[config.mk]
export PLATFORM = ihp-sg13g2
export DESIGN_NAME = cmos_dvp_tx
export DESIGN_NICKNAME = d
export VERILOG_FILES = /design/src/rtl/cmos_dvp_tx.sv
export SDC_FILE = /design/constraint.sdc
export NUM_CORES = 1
export LEC_CHECK = 0
export ABC_CLOCK_PERIOD_IN_PS = 3300
export BUFFER_PORTS_ARGS = -buffer_cell sg13g2_buf_2
export CAP_MARGIN = 20
export CORE_MARGIN = 20
export CORE_UTILIZATION = 26
export CTS_CLUSTER_DIAMETER = 30
export DETAILED_ROUTE_END_ITERATION = 6
export REMOVE_ABC_BUFFERS = 1
export SLEW_MARGIN = 20
export SYNTH_ARGS = -nofsm -noshare
export SYNTH_HDL_FRONTEND = slang
export SYNTH_SLANG_ARGS = --single-unit
[constraint.sdc]
create_clock -name clk -period 3.3 [get_ports clk]
set_input_delay 0.99 -clock clk [delete_from_list [all_inputs] [get_ports clk]]
set_output_delay 0.99 -clock clk [all_outputs]
set_load 0.02 [all_outputs]
[src/rtl/cmos_dvp_tx.sv]
// OV7670-style DVP transmitter: emits synthetic RGB565 frames (high byte first)
// on pclk/href/vsync/db, with pclk = clk/2 and outputs changing on pclk falls.
module cmos_dvp_tx #(
    parameter int H_ACTIVE    = 640,
    parameter int V_ACTIVE    = 480,
    parameter int H_BLANK     = 144,
    parameter int VSYNC_LINES = 3,
    parameter int V_BACK      = 17,
    parameter int V_FRONT     = 10
) (
    input  logic        clk,
    input  logic        rst,
    input  logic        enable,
    input  logic [1:0]  pattern,
    input  logic [15:0] solid_rgb,
    output logic        cmos_pclk,
    output logic        cmos_vsync,
    output logic        cmos_href,
    output logic [7:0]  cmos_db,
    output logic        busy,
    output logic        frame_done,
    output logic [15:0] frame_cnt
);

    localparam int          LINE_BYTES = 2 * H_ACTIVE + H_BLANK;
    localparam int          BAR_W      = H_ACTIVE / 8;
    localparam logic [10:0] H_LAST     = 11'(LINE_BYTES - 1);
    localparam logic [10:0] HREF_END   = 11'(2 * H_ACTIVE);

    // FEND is the byte period following the last VFRONT byte; it closes the frame.
    typedef enum logic [2:0] {
        IDLE, VSYNC, VBACK, ACTIVE, VFRONT, FEND
    } state_t;

    state_t      state_q, state_d;
    logic [10:0] hcnt_q, hcnt_d;
    logic [9:0]  vcnt_q, vcnt_d;
    logic        pclk_q, pclk_d;
    logic        vsync_q, vsync_d;
    logic        href_q, href_d;
    logic [7:0]  db_q, db_d;
    logic        busy_q, busy_d;
    logic        done_q, done_d;
    logic [15:0] cnt_q, cnt_d;
    logic [1:0]  pat_q;
    logic [15:0] solid_q;
    logic        latch;
    logic [15:0] pix;

    function automatic logic [9:0] last_line(input state_t s);
        logic [9:0] n;
        case (s)
            VSYNC:   n = 10'(VSYNC_LINES - 1);
            VBACK:   n = 10'(V_BACK - 1);
            ACTIVE:  n = 10'(V_ACTIVE - 1);
            VFRONT:  n = 10'(V_FRONT - 1);
            default: n = 10'd0;
        endcase
        return n;
    endfunction

    function automatic state_t next_state(input state_t s);
        state_t n;
        case (s)
            VSYNC:   n = VBACK;
            VBACK:   n = ACTIVE;
            ACTIVE:  n = VFRONT;
            VFRONT:  n = FEND;
            default: n = IDLE;
        endcase
        return n;
    endfunction

    function automatic logic [15:0] bar_colour(input logic [9:0] x);
        logic [2:0]  idx;
        logic [15:0] c;
        idx = 3'd0;
        for (int i = 1; i < 8; i++) begin
            if (32'(x) >= 32'(i * BAR_W)) idx = 3'(i);
        end
        case (idx)
            3'd0:    c = 16'hFFFF;
            3'd1:    c = 16'hFFE0;
            3'd2:    c = 16'h07FF;
            3'd3:    c = 16'h07E0;
            3'd4:    c = 16'hF81F;
            3'd5:    c = 16'hF800;
            3'd6:    c = 16'h001F;
            default: c = 16'h0000;
        endcase
        return c;
    endfunction

    function automatic logic [15:0] pixel_of(input logic [1:0]  pat,
                                             input logic [15:0] solid,
                                             input logic [9:0]  x,
                                             input logic        y3);
        logic [15:0] p;
        case (pat)
            2'd0:    p = bar_colour(x);
            2'd1:    p = {x[7:3], x[7:2], x[7:3]};
            2'd2:    p = solid;
            default: p = (x[3] ^ y3) ? 16'hFFFF : 16'h0000;
        endcase
        return p;
    endfunction

    assign pix = pixel_of(pat_q, solid_q, hcnt_q[10:1], vcnt_q[3]);

    // hcnt/vcnt/state name the byte to be presented at the next pclk fall.
    always_comb begin
        state_d = state_q;
        hcnt_d  = hcnt_q;
        vcnt_d  = vcnt_q;
        pclk_d  = pclk_q;
        vsync_d = vsync_q;
        href_d  = href_q;
        db_d    = db_q;
        busy_d  = busy_q;
        done_d  = 1'b0;
        cnt_d   = cnt_q;
        latch   = 1'b0;

        if (state_q == IDLE) begin
            pclk_d = 1'b0;
            if (enable) begin
                state_d = VSYNC;
                hcnt_d  = 11'd0;
                vcnt_d  = 10'd0;
                busy_d  = 1'b1;
                pclk_d  = 1'b1;
                latch   = 1'b1;
            end
        end else if (!pclk_q) begin
            pclk_d = 1'b1;
        end else begin
            pclk_d = 1'b0;
            if (state_q == FEND) begin
                done_d  = 1'b1;
                cnt_d   = cnt_q + 16'd1;
                vsync_d = 1'b0;
                href_d  = 1'b0;
                db_d    = 8'h00;
                if (enable) begin
                    state_d = VSYNC;
                    hcnt_d  = 11'd0;
                    vcnt_d  = 10'd0;
                    latch   = 1'b1;
                end else begin
                    state_d = IDLE;
                    busy_d  = 1'b0;
                end
            end else begin
                vsync_d = (state_q == VSYNC);
                href_d  = (state_q == ACTIVE) && (hcnt_q < HREF_END);
                db_d    = href_d ? (hcnt_q[0] ? pix[7:0] : pix[15:8]) : 8'h00;
                if (hcnt_q == H_LAST) begin
                    hcnt_d = 11'd0;
                    if (vcnt_q == last_line(state_q)) begin
                        vcnt_d  = 10'd0;
                        state_d = next_state(state_q);
                    end else begin
                        vcnt_d = vcnt_q + 10'd1;
                    end
                end else begin
                    hcnt_d = hcnt_q + 11'd1;
                end
            end
        end
    end

    always_ff @(posedge clk or posedge rst) begin
        if (rst) begin
            state_q <= IDLE;
            hcnt_q  <= 11'd0;
            vcnt_q  <= 10'd0;
            pclk_q  <= 1'b0;
            vsync_q <= 1'b0;
            href_q  <= 1'b0;
            db_q    <= 8'h00;
            busy_q  <= 1'b0;
            done_q  <= 1'b0;
            cnt_q   <= 16'd0;
        end else begin
            state_q <= state_d;
            hcnt_q  <= hcnt_d;
            vcnt_q  <= vcnt_d;
            pclk_q  <= pclk_d;
            vsync_q <= vsync_d;
            href_q  <= href_d;
            db_q    <= db_d;
            busy_q  <= busy_d;
            done_q  <= done_d;
            cnt_q   <= cnt_d;
        end
    end

    // Frame settings are captured once per frame so a mid-frame change cannot tear it.
    always_ff @(posedge clk) begin
        if (latch) begin
            pat_q   <= pattern;
            solid_q <= solid_rgb;
        end
    end

    assign cmos_pclk  = pclk_q;
    assign cmos_vsync = vsync_q;
    assign cmos_href  = href_q;
    assign cmos_db    = db_q;
    assign busy       = busy_q;
    assign frame_done = done_q;
    assign frame_cnt  = cnt_q;

endmodule
==> results of run 1 <==
==> Yosys cell counts, drive strengths merged (11+ instances only) <==
| cell type | instances |
|---|---|
| mux2 | 22 |
| buf | 33 |
| nand4 | 11 |
| nand2 | 41 |
| a21oi | 21 |
| nand3 | 17 |
| nor2b | 11 |
| nand2b | 19 |
| a21o | 17 |
| a22oi | 13 |
| inv | 16 |
| dfrbpq | 71 |
| nor2 | 33 |
| o21ai | 40 |
| a221oi | 16 |
==> power by group <==
part           internal (uW)  total [uW]  switching [uW]
Sequential              1150        1160            4.24
Clock                    732        1040             306
Combinational           16.1        38.1            21.8
Total                   1900        2230             332
==> cell type report <==
cell class,instances,area share (%)
repair buffers,78,7.692
inverters,16,1.023
flip-flops and latches,71,40.85
tie cells,18,1.534
clock inverters,9,0.5753
clock buffers,17,8.800
multi-input cells,317,39.53
==> per-layer routing <==
layer	wire length, microns	up-vias	GRT usage [%]
Metal1	-	1752	-
Metal2	7730	1619	12.14
Metal3	6362	125	7.062
Metal4	623	0	0.07325
Metal5	0	-	0
==> kinds of logic (layout without fill, tap and decap cells) <==
logic type / Yosys count / after routing
buf+inv: 49 / 120
other cells: 1 / 18
xor+xnor: 18 / 18
simple gates: 170 / 170
compound gates: 107 / 107
mux: 22 / 22
flops: 71 / 71
==> registers in the layout (all words and copies together) (netlist names), 2 cells and up <==
signal     count
vcnt_q        10
state_q        3
pat_q          2
hcnt_q        11
solid_q       16
frame_cnt     16
cmos_db        8
==> worst max path at each step <==
stage,startpoint,to,slack (ns),cells past startpoint
2_1_floorplan,enable,pat_q[0],0.94,3
3_3_place_gp,enable,solid_q[7],1.02,5
3_5_place_dp,enable,solid_q[9],1.01,5
4_1_cts,enable,solid_q[9],1.32,5
5_1_grt,enable,solid_q[9],1.27,5
6_report,enable,solid_q[9],1.31,5
==> per-stage QoR <==
stage,instances,worst slack (ns),power (uW),instance area (sq um)
after floorplan,422,0.9361,1186,7062
after global placement,500,1.017,1202,7717
after detailed placement,500,1.010,1204,7717
after CTS,526,1.316,2249,8515
after global routing,526,1.267,2290,8515
final,526,1.315,2234,8515
==> placed cells by master (no fill, tap or decap), types with 19 or more instances in the layout <==
cell	n
dfrbpq_1	71
buf_2	49
o21ai_1	40
nand2_1	39
nor2_1	31
buf_1	29
inv_1	25
mux2_1	22
a21oi_1	19
==> critical path, cell delays in order <==
cell,delay [ns]
buf_2,0.08
inv_1,0.06
nor3_1,0.48
buf_1,0.33
mux2_1,0.22
==> metrics.txt, run 1 <==
Setup Viol. Count Final 0; Reg-to-Reg End solid_q[9]; Tmin final 1.985 ns; number of synthesized register bits 71; Leakage 1.205 uW; DRT Wirelength 14720 microns; Antenna Cells 0; post-synthesis xor/xnor area fraction 3.598%; r2r startpoint state_q[0]; Hold Path Depth 2; area delta synth->final 17.27%; max-fanout violation count 1; I/O pins 50; Post-CTS Setup Bufs 0; reg2reg path depth 5; crit path DAT 2.16 ns; CTS Hold Bufs 0; clk buf depth 2; failing checks fanout limit; flop-to-flop setup slack 1.52 ns; setup TNS 0 ns; post-synthesis mux area share 5.498%; Layout Utilization 31.45%; core box area 27070 sq um; sequential fraction of the synthesis area 47.90%; Hold Path Class reg -> reg; Final Hold Violating Endpoints 0; number of fill cells 1779; Starting Density 26.82%; post-synthesis compound-gate area fraction 15.89%; Layout Skew 0.01031 ns; CTS H-Tree Depth 4; PwrDens 262.3 nW/um^2; Die W 207.1 microns; Worst Path Required 3.47 ns; mapped cell area 7261 sq um; Critical Setup Path Class in -> reg; Die Height 207.1 microns; worst vdd ir 3.891 mV; via count 3496; Syn Inst Count 438; WHS 0.2903 ns; status finished, violations left; actual slew at the worst max-slew pin 0.5876 ns; Fmax 503.7 MHz; Vias/cell 6.646; GRT Total Usage 4.674%; simple-gate area share of the yosys netlist 21.37%; CTS tree built; Mapped Avg Cell Area 16.58 sq um; top post-synthesis cells by area dfrbpq_1 48%, mux2_1 5.5%, o21ai_1 5.0%, nand2_1 3.9%, a221oi_1 3.2%; Synth cell types 38; main combinational cell family by area after synthesis simple AND/OR/NAND/NOR gates; critical path endpoint category register; layout cell share with drive strength beyond 1 14.83%; Final ANT Viol Nets 0; register area 3478 sq um; Tapcell Cnt 0; HPWL after detailed placement 11180 microns; DR iter-0 viols 214; Min-Delay Endpoint cmos_vsync; Final period util 60.16%; Worst Hold Launch cmos_vsync; first-pass GRT wire length 22720 microns; root buffer cell buf_8; 1st-pass router iterations 4; vias in the first global route 3451; Worst-path clk slew 0.03 ns; initial antenna violation count 0; max_slew headroom 76.57%; Nets 540; area of the multi-input gates 3366 sq um; TritonCTS Buffers 17; post-CTS sizing 0; row count 43; drt drc 0; Routed wire per std cell 27.98 microns; number of max-cap violations 0; dominant cell type by area after synthesis dfrbpq_1; RePlAce Congestion 0.4816; CTS Sinks 71; total grt overflow 0; crit path max fanout 8; pin count of the biggest net entering global routing 17; pins over their slew limit 0; crit start category primary input; Yosys Warn Count 1; port buffer count 49; unrepaired setup endpoints after global routing false; Die ar. 42900 sq um; Worst-Skew Late Latency 0.29 ns; dominant synthesized flop cell dfrbpq_1; Synth top area share 47.90%
Note: power is estimated with default switching activity, not from simulation.
==> inputs of run 2 (changes only) <==
- ABC_AREA: default -> 1
- ABC_CLOCK_PERIOD_IN_PS: 3300 -> 1800
- clock period: 3.3 -> 1.8 ns (I/O delays scaled with it)
==> run 2 against run 1 <==
Effect of this change:
- worst hold slack got worse by 0.0038 ns
- register-to-register slack got worse by 1.2 ns
- count of clock-buffer cells in the layout unchanged
- critical path depth is 3 higher
- first-iteration DRC count fell by 52%
- design area is 3.2% lower
- the flow still finishes with violations (fanout limit)
- synthesized area shrank 6.0%
- global-route usage down 0.47 points
- die area decreased by 4.9%
- largest cell class unchanged
- flip-flop and latch count is the same
==> metrics.txt, run 2 <==
Mapped Avg Cell Area 15.17 sq um (was 16.58 sq um); critical path endpoint category register (unchanged); Critical Setup Path Class reg -> reg (was in -> reg); max_slew headroom 79.03% (was 76.57%); drt drc 0 (unchanged); post-CTS sizing 0 (unchanged); dominant synthesized flop cell dfrbpq_1 (unchanged); pins over their slew limit 0 (unchanged); crit-path leading delay family simple AND/OR/NAND/NOR gates (unchanged); cell total after placement 523 (was 500); CTS Sinks 71 (unchanged); core box area 25680 sq um (was 27070 sq um); Starting Density 26.58% (was 26.82%); Tapcell Cnt 0 (unchanged); layout cell share with drive strength beyond 1 15.12% (was 14.83%); number of max-cap violations 0 (unchanged); via count 3083 (was 3496); Worst Path Required 1.98 ns (was 3.47 ns); Worst-Skew Late Latency 0.30 ns (was 0.29 ns); CTS H-Tree Depth 4 (unchanged); count leader, synth nand2_1 (was dfrbpq_1); Metal2 usage 9.565% (was 12.14%); port buffer count 49 (unchanged); top post-synthesis cells by area dfrbpq_1 51%, nand2_1 11%, inv_1 4.4%, o21ai_1 4.4%, mux2_1 4.3% (was dfrbpq_1 48%, mux2_1 5.5%, o21ai_1 5.0%, nand2_1 3.9%, a221oi_1 3.2%); status finished, violations left (unchanged); Nets 563 (was 540); reg2reg path depth 8 (was 5); clk buf depth 2 (unchanged); Worst Path Buf+Inv 0 (was 3); number of synthesized register bits 71 (unchanged); Hold Path Depth 1 (was 2); sequential fraction of the synthesis area 50.96% (was 47.90%); global routing usage on Metal3 7.441% (was 7.062%); Yosys Warn Count 1 (unchanged); Final period util 83.85%; pin count of the biggest net entering global routing 17 (unchanged); CTS tree built (unchanged); crit start category register (was primary input); failing checks fanout limit (unchanged); most frequent cells after synthesis 103 x nand2_1, 71 x dfrbpq_1, 55 x inv_1 (was 71 x dfrbpq_1, 40 x o21ai_1, 39 x nand2_1); Synth cell types 29 (was 38); root buffer cell buf_8 (unchanged); final worst setup slack 0.2907 ns (was 1.315 ns); post-place setup slack 0.3122 ns (was 1.010 ns); unrepaired setup endpoints after global routing false (unchanged); DR iter-0 viols 102 (was 214); most used cell, CP nand3_1; max-fanout violation count 1 (unchanged); non-filler instance count after layout 549 (was 526); Fmax 662.6 MHz; actual slew at the worst max-slew pin 0.5258 ns (was 0.5876 ns); 1st-pass router iterations 5 (was 4); worst vdd ir 12.65 mV (was 3.891 mV); CTS Hold Bufs 0 (unchanged); Syn Inst Count 450 (was 438); Final ANT Viol Nets 0 (unchanged); I/O pins 50 (unchanged); Setup Viol. Count Final 0 (unchanged); Die Height 202.0 microns (was 207.1 microns); Critical Path Stages 8 (was 5); Final Hold Violating Endpoints 0 (unchanged); area delta synth->final 20.76% (was 17.27%); vias in the first global route 3241 (was 3451); setup TNS 0 ns (unchanged); commonest non-fill, non-tap cell in the layout nand2_1 (was dfrbpq_1); Crit path largest cell delay 0.23 ns (was 0.48 ns); Synth top area share 50.96% (was 47.90%); Die W 202.0 microns (was 207.1 microns); crit path DAT 1.69 ns (was 2.16 ns); initial antenna violation count 0 (unchanged); Hold Path Class reg -> reg (unchanged); DP Area 7444 sq um (was 7717 sq um); Die ar. 40810 sq um (was 42900 sq um); Worst-path clk slew 0.03 ns (about the same); CP max stage cell nor2_2 (was nor3_1); dominant cell type by area after synthesis dfrbpq_1 (unchanged); number of fill cells 1695 (was 1779); Vias/cell 5.616 (was 6.646); crit path max fanout 7 (was 8); first-pass GRT wire length 19780 microns (was 22720 microns); WHS 0.2865 ns (was 0.2903 ns); row count 42 (was 43); mapped cell area 6826 sq um (was 7261 sq um); GRT Total Usage 4.200% (was 4.674%); Leakage 1.136 uW (was 1.205 uW); TritonCTS Buffers 17 (unchanged); total grt overflow 0 (unchanged); RePlAce Congestion 0.5202 (was 0.4816); DRT Wirelength 12390 microns (was 14720 microns); Metal4 usage in global routing 0% (was 0.07325%); grt peak-use layer Metal2 (unchanged); Layout Skew 0.01167 ns (was 0.01031 ns); Tmin final 1.509 ns; Antenna Cells 0 (unchanged); PwrDens 787.2 nW/um^2 (was 262.3 nW/um^2); final instance area 8243 sq um (was 8515 sq um); HPWL after detailed placement 9867 microns (was 11180 microns); most frequent cells in the layout 103 x nand2_1, 71 x dfrbpq_1, 64 x inv_1, 53 x buf_2, 39 x nor2_1 (was 71 x dfrbpq_1, 49 x buf_2, 40 x o21ai_1, 39 x nand2_1, 31 x nor2_1); Post-CTS Setup Bufs 0 (unchanged); Routed wire per std cell 22.57 microns (was 27.98 microns); CP Cell Sequence nand3_1, nor2_2, nand2_2, nor3_2, nand3_1, nor3_2, nand3_1, nand2_1 (was buf_2, inv_1, nor3_1, buf_1, mux2_1)
==> run 2: cell count changes in the layout (fill, tap and decap cells not counted), moves of 8 or more <==
| cell | delta |
|---|---|
| a22oi_1 | -10 |
| a21oi_1 | +8 |
| buf_1 | -16 |
| nand2_1 | +64 |
| xnor2_1 | +10 |
| or2_1 | -8 |
| nor2_1 | +8 |
| a21o_1 | -16 |
| nand2b_1 | -14 |
| inv_1 | +39 |
| a221oi_1 | -14 |
==> run 2: logic make-up (layout without fill, tap and decap cells) <==
| logic type | count (synthesis) | in the layout | share of synthesized area [%] |
|---|---|---|---|
| other cells | 1 | 18 | 0.1063 |
| simple gates | 203 | 203 | 24.14 |
| flops | 71 | 71 | 50.96 |
| compound gates | 66 | 66 | 9.063 |
| mux | 16 | 16 | 4.253 |
| buf+inv | 68 | 150 | 6.167 |
| xor+xnor | 25 | 25 | 5.316 |
==> run 2: area by class of cell <==
| type | instances | area (sq um) | share of cell area [%] |
|---|---|---|---|
| Tie cell | 18 | 130.6 | 1.585 |
| Multi-Input combinational cell | 310 | 2919 | 35.42 |
| Clock inverter | 9 | 48.99 | 0.5943 |
| Timing Repair Buffer | 67 | 598.8 | 7.264 |
| Sequential cell | 71 | 3478 | 42.20 |
| Inverter | 57 | 317.5 | 3.852 |
| Clock buffer | 17 | 749.3 | 9.091 |
==> run 2: report_power, final <==
part           switching [uW]  total (uW)  internal [uW]
combinational             970        1580            610
sequential                221        3030           2800
clock                     539        1880           1340
==> run 2: metal layers <==
layer / part of all wire [%] / routed length, microns
Metal5: 0.081 / 10
Metal4: 1.5 / 187
Metal3: 48 / 6001
Metal2: 50 / 6192
==> run 2: worst register-to-register path, delay by kind of cell (launching register included) <==
family | cells | stage delay, ns
flops | 1 | 0.22
simple gates | 8 | 1.16
==> run 2: per-stage QoR <==
step	total power [uW]	util (%)
after global placement	4626	28.99
final	6489	32.10
after CTS	6545	32.10
after floorplan	4120	-
after detailed placement	4636	28.99
after global routing	6841	32.10
==> run 2: worst paths after layout <==
kind | start | to | slack, ns
max in group asynchronous | rst | vcnt_q[1] | 0.84
worst max register to register | state_q[0] | frame_cnt[15] | 0.29
worst max-delay path | state_q[0] | frame_cnt[15] | 0.29
min in group asynchronous | rst | frame_cnt[11] | 0.59
worst min register to register | frame_cnt[12] | frame_cnt[12] | 0.29
worst min-delay path | frame_cnt[12] | frame_cnt[12] | 0.29
==> inputs of run 3 (changes only) <==
- ABC_CLOCK_PERIOD_IN_PS: 1800 -> 1250
- clock period: 1.8 -> 1.25 ns (I/O delays scaled with it)
==> run 3 against run 2 <==
Effect of this change:
- the flow still finishes with violations (fanout limit)
- sequential power increased by 43%
- clock skew is 0.0045 ns lower
- count of clock-buffer cells in the layout unchanged
- cell count increased by 14%
- routed wire length up 8.5%
- highest routed layer is now Metal4
- design area is 12% higher
- clock power increased by 45%
- via count increased by 8.8%
- non-clock buffer count rose by 77
- largest power group unchanged
==> metrics.txt, run 3 (synthesis gave the netlist of run 2 again) <==
commonest non-fill, non-tap cell in the layout nand2_1 (unchanged); max-fanout violation count 1 (unchanged); Worst Path Required 1.43 ns (was 1.98 ns); CP max stage cell dfrbpq_2 (was nor2_2); status finished, violations left (unchanged); Metal4 usage in global routing 0% (unchanged); Routed wire per std cell 21.48 microns (was 22.57 microns); clk buf depth 2 (unchanged); TritonCTS Buffers 17 (unchanged); HPWL after detailed placement 10310 microns (was 9867 microns); Clk pwr share 26.7% (was 29.0%); Int Pwr 7402 uW (was 4757 uW); global routing usage on Metal3 7.524% (was 7.441%); CP Cell Sequence inv_2, nor3_2, nand4_1, nor3_2, nand3_1, nor3_2, nand3_1, nand2_1 (was nand3_1, nor2_2, nand2_2, nor3_2, nand3_1, nor3_2, nand3_1, nand2_1); power share of the sequential group 42.6% (was 46.6%); vias in the first global route 3412 (was 3241); Die Height 202.0 microns (unchanged); max_slew headroom 91.96% (was 79.03%); final instance area 9215 sq um (was 8243 sq um); pins over their slew limit 0 (unchanged); Nets 640 (was 563); Die W 202.0 microns (unchanged); most frequent cells in the layout 92 x nand2_1, 66 x buf_1, 64 x dfrbpq_1, 61 x buf_2, 55 x inv_1 (was 103 x nand2_1, 71 x dfrbpq_1, 64 x inv_1, 53 x buf_2, 39 x nor2_1); via count 3354 (was 3083); GRT Total Usage 4.363% (was 4.200%); RePlAce Congestion 0.5183 (was 0.5202); crit path max fanout 3 (was 7); port buffer count 49 (unchanged); initial antenna violation count 0 (unchanged); I/O pins 50 (unchanged); worst vdd ir 48.50 mV (was 12.65 mV); actual slew at the worst max-slew pin 0.2015 ns (was 0.5258 ns); number of max-cap violations 0 (unchanged); Final ANT Viol Nets 0 (unchanged); Crit path largest cell delay 0.19 ns (was 0.23 ns); sw frac 27.27% (was 26.67%); sw power 2775 uW (was 1730 uW); pin count of the biggest net entering global routing 17 (unchanged); Total Power 10180 uW (was 6489 uW); critical path endpoint category register (unchanged); Worst-path clk slew 0.03 ns (about the same); Metal2 usage 10.20% (was 9.565%); Vias/cell 5.358 (was 5.616); Fmax 814.5 MHz (was 662.6 MHz); Hold Path Class in -> reg (was reg -> reg); crit start category register (unchanged); crit path DAT 1.41 ns (was 1.69 ns); Setup Viol. Count Final 0 (unchanged); root buffer cell buf_8 (unchanged); unrepaired setup endpoints after global routing true (was false); Antenna Cells 0 (unchanged); Layout Skew 0.007160 ns (was 0.01167 ns); area delta synth->final 35.01% (was 20.76%); CTS H-Tree Depth 4 (unchanged); total grt overflow 0 (unchanged); Final Hold Violating Endpoints 0 (unchanged); 1st-pass router iterations 4 (was 5); row count 42 (unchanged); PwrDens 1105 nW/um^2 (was 787.2 nW/um^2); WHS 0.2727 ns (was 0.2865 ns); register area 3491 sq um (was 3478 sq um); Tapcell Cnt 0 (unchanged); number of fill cells 1651 (was 1695); Gate power share 30.7% (was 24.4%); Leakage 1.089 uW (was 1.136 uW); failing checks fanout limit (unchanged); Tmin final 1.228 ns (was 1.509 ns); Starting Density 26.58% (unchanged); most used cell, CP nor3_2 (was nand3_1); first-pass GRT wire length 20520 microns (was 19780 microns); CTS Sinks 71 (unchanged); layout cell share with drive strength beyond 1 23.80% (was 15.12%); grt peak-use layer Metal2 (unchanged); DRT Wirelength 13450 microns (was 12390 microns); CTS tree built (unchanged); Die ar. 40810 sq um (unchanged); area of the multi-input gates 3030 sq um (was 2919 sq um); CTS Hold Bufs 0 (unchanged); Final period util 98.22% (was 83.85%); DR iter-0 viols 145 (was 102); core box area 25680 sq um (unchanged); DP Area 7945 sq um (was 7444 sq um); Critical Setup Path Class reg -> reg (unchanged); drt drc 0 (unchanged); Worst-Skew Late Latency 0.30 ns (about the same)
-- run 3: cell count changes in the layout (fill, tap and decap cells not counted), moves of 7 or more --
| cell | previous run | this run |
|---|---|---|
| nor2_1 | 39 | 31 |
| dfrbpq_1 | 71 | 64 |
| nor2_2 | 5 | 13 |
| inv_2 | 1 | 9 |
| buf_2 | 53 | 61 |
| inv_1 | 64 | 55 |
| buf_1 | 13 | 66 |
| buf_8 | 2 | 14 |
| nand2_1 | 103 | 92 |
| nand2_2 | 2 | 13 |
| dfrbpq_2 | 0 | 7 |
-- run 3: path summary, 6_finish.rpt --
| path | endpoint | startpoint | depth (start not counted) | slack (ns) |
|---|---|---|---|---|
| worst min register to register | cmos_db[0] | cmos_db[0] | 2 | 0.29 |
| min in group asynchronous | frame_cnt[13] | rst | 2 | 0.43 |
| max in group asynchronous | frame_cnt[6] | rst | 4 | 0.50 |
| worst max-delay path | frame_cnt[15] | frame_cnt[0] | 8 | 0.02 |
| worst max register to register | frame_cnt[15] | frame_cnt[0] | 8 | 0.02 |
| worst min-delay path | pat_q[0] | pattern[0] | 3 | 0.27 |
-- run 3: power groups by stage --
stage | clock [uW] | combinational (uW) | sequential (uW)
after detailed placement | 0 | 2650 | 4360
after floorplan | 0 | 1550 | 4390
after CTS | 2750 | 2680 | 4340
after global placement | 0 | 2650 | 4350
after global routing | 2850 | 3430 | 4410
final | 2720 | 3120 | 4340
-- run 3: stage by stage --
stage / util, % / instances / TNS, ns / setup slack, ns
after floorplan: - / 456 / -18.75 / -0.2833
after global placement: 30.94 / 576 / 0 / 0.03249
after detailed placement: 30.94 / 576 / 0 / 0.01558
after CTS: 34.05 / 602 / 0 / 0.009054
after global routing: 35.88 / 626 / -0.4453 / -0.1016
final: 35.88 / 626 / 0 / 0.02223
-- run 3: critical path: cells and delay by family (launching register included) --
kind	cells	cell delay [ns]
and+or+nand+nor	7	0.88
DFF	1	0.19
buffers and inverters	1	0.04
-- run 3: what timing repair did --
item	CTS	global route
endpoints found under the setup margin	0	47
setup buffers	0	24
gates resized for setup	0	59
-- run 3: layout make-up --
class / instances / area share [%]
Clock buffer: 17 / 8.132
Clock inverter: 9 / 0.5316
Inverter: 57 / 3.662
Multi-Input combinational cell: 310 / 32.88
Sequential cell: 71 / 37.88
Tie cell: 18 / 1.418
Timing Repair Buffer: 144 / 15.50
-- run 3: per-layer routing --
metal,vias up,routed length (microns)
Metal5,-,0
Metal4,0,171
Metal3,38,6213
Metal2,1471,7063
Metal1,1845,-
